**src/rtl/jk_moore_pkg.sv**
```systemverilog
// Shared types and default widths for the jk_moore_array channel bank.
// The optional transition counters are enabled with the JKM_TCNT_EN macro.
package jk_moore_pkg;

    typedef enum logic {
        S_OFF = 1'b0,
        S_ON  = 1'b1
    } jkm_state_e;

    localparam int JKM_CH_DEF     = 4;
    localparam int JKM_HOLD_W_DEF = 4;
    localparam int JKM_CNT_W_DEF  = 8;

    // OFF listens only to j and ON listens only to k, so j&k acts as a toggle.
    function automatic logic jkm_request(input jkm_state_e s, input logic j, input logic k);
        return (s == S_OFF) ? j : k;
    endfunction

endpackage

```
**src/rtl/jk_moore_cell.sv**
```systemverilog
// One JK-style Moore channel: ON/OFF state, dwell lockout counter, and a
// saturating transition counter that exists only when JKM_TCNT_EN is defined.
module jk_moore_cell
    import jk_moore_pkg::*;
#(
    parameter int HOLD_W = JKM_HOLD_W_DEF,
    parameter int CNT_W  = JKM_CNT_W_DEF
) (
    input  logic              clk,
    input  logic              reset,
    input  logic              j,
    input  logic              k,
    input  logic [HOLD_W-1:0] dwell,
    input  logic              cnt_clr,
    output logic              out,
    output logic              busy,
    output logic [CNT_W-1:0]  tcnt
);

    jkm_state_e        state_p0;
    logic [HOLD_W-1:0] hold_p0;
    logic              idle;
    logic              take;

    assign idle = (hold_p0 == '0);
    assign take = idle && jkm_request(state_p0, j, k);

    // p0: state and dwell counter; requests arriving mid-dwell are dropped, not queued
    always_ff @(posedge clk) begin
        if (reset) begin
            state_p0 <= S_OFF;
            hold_p0  <= '0;
        end else if (!idle) begin
            hold_p0 <= hold_p0 - HOLD_W'(1);
        end else if (take) begin
            state_p0 <= (state_p0 == S_ON) ? S_OFF : S_ON;
            hold_p0  <= dwell;
        end
    end

    assign out  = (state_p0 == S_ON);
    assign busy = !idle;

`ifdef JKM_TCNT_EN
    logic [CNT_W-1:0] tcnt_p0;

    function automatic logic [CNT_W-1:0] sat_inc(input logic [CNT_W-1:0] v);
        return (&v) ? v : v + CNT_W'(1);
    endfunction

    // p0: transition count; a clear on the same edge as a transition wins
    always_ff @(posedge clk) begin
        if (reset || cnt_clr) begin
            tcnt_p0 <= '0;
        end else if (take) begin
            tcnt_p0 <= sat_inc(tcnt_p0);
        end
    end

    assign tcnt = tcnt_p0;
`else
    logic unused_cnt_clr;

    assign unused_cnt_clr = cnt_clr;
    assign tcnt           = '0;
`endif

endmodule

```
**src/rtl/jk_moore_array.sv**
```systemverilog
// Bank of CH independent rate-limited JK Moore channels; this level only
// slices and packs per-channel buses. Optional counters: JKM_TCNT_EN.
module jk_moore_array
    import jk_moore_pkg::*;
#(
    parameter int CH     = JKM_CH_DEF,
    parameter int HOLD_W = JKM_HOLD_W_DEF,
    parameter int CNT_W  = JKM_CNT_W_DEF
) (
    input  logic                clk,
    input  logic                reset,
    input  logic [CH-1:0]       j,
    input  logic [CH-1:0]       k,
    input  logic [HOLD_W-1:0]   dwell,
    output logic [CH-1:0]       out,
    output logic [CH-1:0]       busy,
    input  logic                cnt_clr,
    output logic [CH*CNT_W-1:0] tcnt
);

    for (genvar g = 0; g < CH; g++) begin : g_ch
        jk_moore_cell #(
            .HOLD_W (HOLD_W),
            .CNT_W  (CNT_W)
        ) u_cell (
            .clk     (clk),
            .reset   (reset),
            .j       (j[g]),
            .k       (k[g]),
            .dwell   (dwell),
            .cnt_clr (cnt_clr),
            .out     (out[g]),
            .busy    (busy[g]),
            .tcnt    (tcnt[g*CNT_W +: CNT_W])
        );
    end

endmodule

```
**config.mk**
```make
export PLATFORM = ihp-sg13g2
export DESIGN_NAME = jk_moore_array
export DESIGN_NICKNAME = d
export VERILOG_FILES = /design/src/rtl/jk_moore_pkg.sv /design/src/rtl/jk_moore_cell.sv /design/src/rtl/jk_moore_array.sv
export SDC_FILE = /design/constraint.sdc
export NUM_CORES = 1
export LEC_CHECK = 0
export ABC_AREA = 1
export BUFFER_PORTS_ARGS = -buffer_cell sg13g2_buf_4
export CORE_MARGIN = 20
export CORE_UTILIZATION = 50
export CTS_CLUSTER_SIZE = 4
export DETAILED_ROUTE_END_ITERATION = 8
export HOLD_SLACK_MARGIN = 0.02
export PLACE_DENSITY_LB_ADDON = 0.3
export SETUP_SLACK_MARGIN = 0.05
export SLEW_MARGIN = 10
export SYNTH_ARGS = -nofsm -noshare
export SYNTH_HDL_FRONTEND = slang
export SYNTH_SLANG_ARGS = --single-unit
```
**constraint.sdc**
```tcl
create_clock -name clk -period 1.3 [get_ports clk]
set_input_delay 0.195 -clock clk [delete_from_list [all_inputs] [get_ports clk]]
set_output_delay 0.195 -clock clk [all_outputs]
set_load 0.05 [all_outputs]
```
# Word-level counts from Yosys, hierarchy flattened
# Cells that the tools add are included.
# Widths: inputs -> output; s select.
dict set report totals {
  regBits 20
  in_bits 15
  out_inout_bits 40
}
dict set report op_classes {
  addsub 4
  eq_ne 4
  muxes 16
  n_reduce_logical 16
}
# cell count
set ops {}
lappend ops {{$mux 4} 8}
lappend ops {{$logic_not 4->1} 4}
lappend ops {{$sub 4x1->4 const B} 4}
lappend ops {{$mux 1} 8}
lappend ops {{$ne 2x2->1 const B} 4}
lappend ops {{$reduce_and 2->1} 4}
lappend ops {{$logic_and 1x1->1} 4}
lappend ops {{$logic_not 1->1} 4}

# Longest topological paths before layout
# Gate-level depths: netlist (run 1).
dict set report depth {
  word_depth 4
  ltp_mapped 6
  depth_no_buf 6
}

# By module
# Synthesis (run 1) repeated with hierarchy kept, for this count alone.
dict set report hier_totals {
  cells_unflattened 176
  hier_area_um2 2271.6
}
# mod instances cells_each area_each_um2 seq_area_each_um2
set modules_own_cells {}
lappend modules_own_cells {jk_moore_cell 4 44 567.9 244.9}

# Worst setup path before layout (run 1)
# No wires, ideal clock.
dict set report synth_timing {
  path_type {register to output}
  start {reg g_ch[1].u_cell.hold_p0[0]}
  end {out busy[1]}
  t_arrival_ns 0.661
  path_slack_ns 0.444
  path_stages_with_launch 4
  path_buffers 1
  path_cell_list {dfrbpq_1 nor2_2 nand3_1 buf_1}
}
dict set report synth_between {
  elab_chain_cells 2
}
# item line_no
set synth_rtl {}
lappend synth_rtl {{start, declared} jk_moore_cell.sv:21} ;# logic [HOLD_W-1:0] hold_p0;
lappend synth_rtl {{start signal, assigned} jk_moore_cell.sv:34} ;# hold_p0 <= hold_p0 - HOLD_W'(1);
lappend synth_rtl {{start signal, assigned} jk_moore_cell.sv:37} ;# hold_p0 <= dwell;
lappend synth_rtl {{$logic_not 4->1} jk_moore_cell.sv:25} ;# assign idle = (hold_p0 == '0);
lappend synth_rtl {{$logic_not 1->1} -}
lappend synth_rtl {{end, declared} jk_moore_array.sv:16} ;# output logic [CH-1:0] busy,
# Every way passes these cells.

# Worst setup path in the final report (run 1)
# Ends and elaborated chain as after synthesis.

==> results of run 1 <==
critical path, delay by kind of cell, from the launching register on:
| kind | cells | cell delay (ns) |
|---|---|---|
| AND/OR/NAND/NOR | 2 | 0.32 |
| flip-flops | 1 | 0.23 |
| buffers and inverters | 1 | 0.18 |
cell families (layout without fill, tap and decap cells):
family / after synthesis / count (layout) / synth area share
AO/OA/AOI/OAI: 28 / 28 / 0.114
XOR/XNOR: 4 / 4 / 0.0261
buffers and inverters: 59 / 46 / 0.177
flip-flops: 20 / 20 / 0.440
other: 2 / 52 / 0.00652
AND/OR/NAND/NOR: 64 / 64 / 0.236
through the flow:
stage	utilization	hold slack (ns)	total power [mW]	instances
after detailed placement	0.652	0.306	2.60	209
after global placement	0.652	0.297	2.54	209
final	0.663	0.156	2.80	214
after floorplan	-	0.251	2.30	227
after CTS	0.663	0.146	2.81	214
after global routing	0.663	0.138	2.97	214
cells in the mapped netlist:
cell type | count | area (um^2)
nand4_1 | 2 | 21.8
dfrbpq_1 | 20 | 980
o21ai_1 | 18 | 163
nor3_1 | 6 | 54.4
nor2_2 | 4 | 43.5
a21oi_1 | 10 | 90.7
tielo | 1 | 7.26
xor2_1 | 2 | 29.0
nor3_2 | 2 | 32.7
nor2_1 | 16 | 116
xnor2_1 | 2 | 29.0
nand3_1 | 2 | 18.1
nand2_1 | 28 | 203
buf_1 | 40 | 290
tiehi | 1 | 7.26
nor2b_1 | 4 | 36.3
inv_1 | 19 | 103
flip-flops by register name, summed over array words and instances, names as in the netlist:
signal and flops:
g_ch.u_cell.hold_p0 16, g_ch.u_cell.out 4
worst max-delay path by stage:
| stage | startpoint | to | slack [ns] | cells past startpoint |
|---|---|---|---|---|
| floorplan | g_ch[1].u_cell.hold_p0[0]$_SDFFE_PP0P_ | busy[1] | 0.44 | 3 |
| global placement | g_ch[1].u_cell.hold_p0[0]$_SDFFE_PP0P_ | busy[1] | 0.43 | 3 |
| detailed placement | g_ch[1].u_cell.hold_p0[0]$_SDFFE_PP0P_ | busy[1] | 0.39 | 3 |
| CTS | g_ch[1].u_cell.hold_p0[0]$_SDFFE_PP0P_ | busy[1] | 0.15 | 3 |
| global route | g_ch[1].u_cell.hold_p0[0]$_SDFFE_PP0P_ | busy[1] | 0.1 | 3 |
| finish | g_ch[1].u_cell.hold_p0[0]$_SDFFE_PP0P_ | busy[1] | 0.17 | 3 |
power groups by stage:
stage	clock, mW	combinational [mW]	sequential [mW]
floorplan	0	1.02	1.28
global placement	0	1.24	1.30
detailed placement	0	1.28	1.32
CTS	0.219	1.29	1.30
global route	0.239	1.41	1.32
finish	0.212	1.29	1.30
placed cells by master, fill, tap and decap left out:
cell | Yosys | final
buf_2 | 0 | 5
tielo | 1 | 32
buf_1 | 40 | 1
inv_1 | 19 | 19
nand4_1 | 2 | 2
nor2_2 | 4 | 4
nor2_1 | 16 | 16
nand3_1 | 2 | 2
nor3_1 | 6 | 6
xnor2_1 | 2 | 2
nand2_1 | 28 | 28
nor2b_1 | 4 | 4
o21ai_1 | 18 | 18
dfrbpq_1 | 20 | 20
xor2_1 | 2 | 2
buf_4 | 0 | 21
a21oi_1 | 10 | 10
nor3_2 | 2 | 2
tiehi | 1 | 20
metal layers:
layer / vias up / global-route usage / part of all wire
Metal1: 556 / - / -
Metal4: 0 / 0 / 0.046
Metal2: 451 / 0.169 / 0.59
Metal3: 33 / 0.0731 / 0.37
Metal5: - / 0 / 0
final cells by class:
cell class / instances / area [um^2]
clock buffers: 5 / 45.4
inverters: 19 / 103
tie cells: 52 / 377
fillers: 202 / 1350
multi-input cells: 96 / 838
repair buffers: 22 / 312
flip-flops and latches: 20 / 980
==> run metrics, run 1 <==
status=completed; clock share of power=0.076; Taps Inserted=0; vias=1,040; Clock transition at path regs=0.06 ns; Routed Antenna Nets=0; final setup vio count=0; clock skew=0.00134 ns; Final WS setup=0.170 ns; Logic pwr share=0.459; CP Data Required Time=1.11 ns; worst skew pair latency=0.20 ns; Metal3 wire length=1.63 mm; Die Y=107 um; total detailed-routing wirelength=4.46 mm; cells on worst reg2reg path=4; arrival time of the worst setup path=0.94 ns; Mapped Area=2230 um^2; GR Util All Layers=0.0575; Root Buffer=buf_2; initial antenna violation count=0; pre-CTS WS=0.387 ns; HP Class=in2reg; Via density=4.86; Unique masters post-synth=17; Ant. Diodes=0; Layout Nets=231; Hold Path Origin=reset; gr ovfl total=0; CTS sink count=20; RSZ-0062 raised after global routing=no; Reg2Reg Setup Slack=0.41 ns; Metal2 WL=2.62 mm; Die Wd=107 um; maximum number of pins on one net before global-route repair=8; Worst setup EP type=primary output; FF-to-FF End=g_ch[1].u_cell.out$_SDFFE_PP0P_; CTS tree=built; Fmax=885 MHz; DR WL Metal4=206 um; synthesized area per cell=12.6 um^2; relative slew slack=0.901; worst r2r src=g_ch[1].u_cell.hold_p0[0]$_SDFFE_PP0P_; CTS Buf Count=5; Least-Margin Pin Slew=0.248 ns; Initial DRC Count=51; Pleak=97.5 nW; Hold Buf Count CTS=0; CP peak stage delay=0.23 ns; Max VDD drop=0.0126 V; flops & latches, synth=20; IO Port Bufs=21; fin crit period=1.13 ns; Hold Violations, Final=0; share of layout cells above drive strength 1=0.150; Max Root-Sink Buffers=2; Int Power=1.68 mW; initial core utilization=0.556; H-tree depth=2; Post-CTS Setup Bufs=0; Worst setup SP type=flop; Max Cap Violations=0; sw frac=0.401; Gate Count Post-Synth=177; routed length per instance=20.8 um; GPL Wtd Cong=0.509; FP Rows=16; post-DP HPWL=3.69 mm; post_cts resized=0; Final Cell Area=2660 um^2; area delta synth->final=19.3%; I/O Pins=55; Residual DRC=0; first-pass GRT wire length=6.70 mm; drt first pass iters=4; max-fanout violation count=0; Psw=1.12 mW; hold depth=2; sequential share of the synthesized area=0.440; sequential power share=0.465; worst-path fanout max=6; Crit-path slowest cell=dfrbpq_1; Synthesis Warnings=1; max-slew violations=0; post-place instance area=2610 um^2; number of global-route vias before repair=1,012; Hold EP=g_ch[3].u_cell.hold_p0[1]$_SDFFE_PP0P_; die area=11,400 um^2; final period utilization=0.869; total negative slack=0 ns; worst path cell trace=nor2_2 > nand3_1 > buf_4; PwrDens=1050 nW/um^2; Crit Path Class=reg2out; core area=4010 um^2
Power figures use the tool's default switching activity.
==> run 2, diff against run 1 <==
==> constraint.sdc (replaced) <==
create_clock -name clk -period 1.05 [get_ports clk]
set_input_delay 0.1575 -clock clk [delete_from_list [all_inputs] [get_ports clk]]
set_output_delay 0.1575 -clock clk [all_outputs]
set_load 0.05 [all_outputs]
==> run 2 against run 1 <==
Effect of this change:
- via count up 1.2%
- global-route usage grew 0.25 points
- utilization rose by 1.2 points
- critical path depth is the same
- clock power rose by 20%
- die area did not move
==> run metrics, run 2 (synthesis results as in run 1) <==
CTS sink count=20 (unchanged); I/O Pins=55 (unchanged); worst skew pair latency=0.19 ns (about the same); Fmax=1060 MHz; post-DP HPWL=3.71 mm (+0.34%); IO Port Bufs=21 (unchanged); maximum number of pins on one net before global-route repair=8 (unchanged); relative slew slack=0.906 (+0.00480); clock share of power=0.071 (-0.005); total negative slack=0 ns (unchanged); Pleak=94.1 nW (-3.5%); max reg flops=16 (unchanged); Max Cap Violations=0 (unchanged); Crit Path Class=reg2out; CTS tree=built; initial antenna violation count=0 (unchanged); Taps Inserted=0 (unchanged); die area=11,400 um^2 (unchanged); H-tree depth=2 (unchanged); Top reg by flops=g_ch.u_cell.hold_p0; max-fanout violation count=0 (unchanged); RSZ-0062 raised after global routing=yes; commonest cells after routing, fill and taps aside=tielo, nand2_1, buf_4; HP Class=in2reg; arrival time of the worst setup path=0.79 ns (-0.15 ns); CTS Buf Count=5 (unchanged); Int Power=2.13 mW (+27%); layout filler cell count=205 (+1.5%); GPL Wtd Cong=0.509 (about the same); share of layout cells above drive strength 1=0.164 (+0.0149); Residual DRC=0 (unchanged); Logic pwr share=0.475 (+0.016); final cell count without fillers=219 (+2.3%); number of global-route vias before repair=1,077 (+6.4%); drt first pass iters=4 (unchanged); placed insts=209 (unchanged); Final WS setup=0.107 ns (-0.0625 ns); DR WL Metal4=190 um (-7.8%); FP Rows=16 (unchanged); routed length per instance=21.1 um (+1.2%); final setup vio count=0 (unchanged); clock skew=0.000149 ns (-0.00119 ns); final period utilization=0.898; area of the multi-input gates=846 um^2 (+0.87%); commonest non-fill, non-tap cell in the layout=tielo; Die Y=107 um (unchanged); gr ovfl total=0 (unchanged); Root Buffer=buf_2; pre-CTS WS=0.162 ns (-0.224 ns); Hold Violations, Final=0 (unchanged); fin crit period=0.943 ns; Routed Antenna Nets=0 (unchanged); Worst setup EP type=primary output; Metal3 wire length=1.67 mm (+2.3%); Worst setup SP type=flop; Layout Nets=236 (+2.2%); first-pass GRT wire length=7.00 mm (+4.5%); vias=1,052 (+1.2%); hold_ws=0.123 ns (-0.0331 ns); PwrDens=1320 nW/um^2 (+25%); Die Wd=107 um (unchanged); Least-Margin Pin Slew=0.236 ns (-0.0120 ns); Max VDD drop=0.0125 V (-0.74%); Psw=1.44 mW (+28%); core area=4010 um^2 (unchanged); area delta synth->final=21.4%; status=completed; sequential power share=0.454 (-0.011); Seq. cell area=983 um^2 (+0.37%); Via density=4.80 (-1.2%); worst-path fanout max=4 (-2); Ant. Diodes=0 (unchanged); Max Root-Sink Buffers=2 (unchanged); Clock transition at path regs=0.06 ns (about the same); GR Util All Layers=0.0600 (+0.00253); Metal2 WL=2.76 mm (+5.3%); initial core utilization=0.556 (unchanged); Initial DRC Count=45 (-12%); sw frac=0.403 (+0.00152); CP Data Required Time=0.89 ns (-0.22 ns); total detailed-routing wirelength=4.62 mm (+3.6%); max-slew violations=0 (unchanged)
==> run 2: cell count changes in the layout (fill, tap and decap cells not counted), sizes merged <==
cell  change
buf       +5
==> run 2: critical path, cell delays in order, from the launching register on <==
cell and delay, ns:
dfrbpq_1 0.21, nor3_2 0.15, nand2_2 0.11, buf_4 0.13
==> run 2: metal layers <==
metal   up-vias  part of all wire  GRT usage
Metal5        -                 0          0
Metal1      565                 -          -
Metal4        0             0.041          0
Metal2      448              0.60      0.169
Metal3       39              0.36     0.0823
==> run 2: path summary, 6_finish.rpt <==
kind | start | to | slack, ns | depth (start not counted)
max reg2reg | g_ch[2].u_cell.hold_p0[0]$_SDFFE_PP0P_ | g_ch[2].u_cell.out$_SDFFE_PP0P_ | 0.16 | 6
min reg2reg | g_ch[2].u_cell.hold_p0[0]$_SDFFE_PP0P_ | g_ch[2].u_cell.hold_p0[0]$_SDFFE_PP0P_ | 0.30 | 1
max | g_ch[0].u_cell.hold_p0[0]$_SDFFE_PP0P_ | busy[0] | 0.11 | 3
min | reset | g_ch[3].u_cell.hold_p0[1]$_SDFFE_PP0P_ | 0.12 | 2
==> run 2: power groups by stage <==
| stage | combinational, mW | sequential, mW | clock (mW) |
|---|---|---|---|
| after floorplan | 1.26 | 1.59 | 0 |
| after global placement | 1.54 | 1.61 | 0 |
| after detailed placement | 1.58 | 1.63 | 0 |
| after CTS | 1.64 | 1.62 | 0.266 |
| after global routing | 1.87 | 1.65 | 0.297 |
| final | 1.69 | 1.62 | 0.254 |
==> run 2: timing repair <==
| item | 4_1_cts | 5_1_grt |
|---|---|---|
| hold buffers | 0 | 0 |
| setup buffers | 2 | 3 |
| pin swaps | 1 | 3 |
| endpoints found under the hold margin | 0 | 0 |
| endpoints found under the setup margin | 4 | 5 |
| resized for setup | 2 | 2 |
| gates cloned | 0 | 0 |
==> run 2: layout make-up <==
cell class                 count  area share
sequential                    20       0.364
multi-input combinational     96       0.313
tie                           52       0.140
timing repair buffer          27       0.129
inverter                      19      0.0383
clock buffer                   5      0.0168
==> run 2: metrics by stage <==
step            util  power (mW)  instance area, um^2
2_1_floorplan      -        2.85                 2590
3_3_place_gp   0.652        3.15                 2610
3_5_place_dp   0.652        3.22                 2610
4_1_cts        0.668        3.52                 2680
5_1_grt        0.675        3.82                 2700
6_report       0.675        3.57                 2700
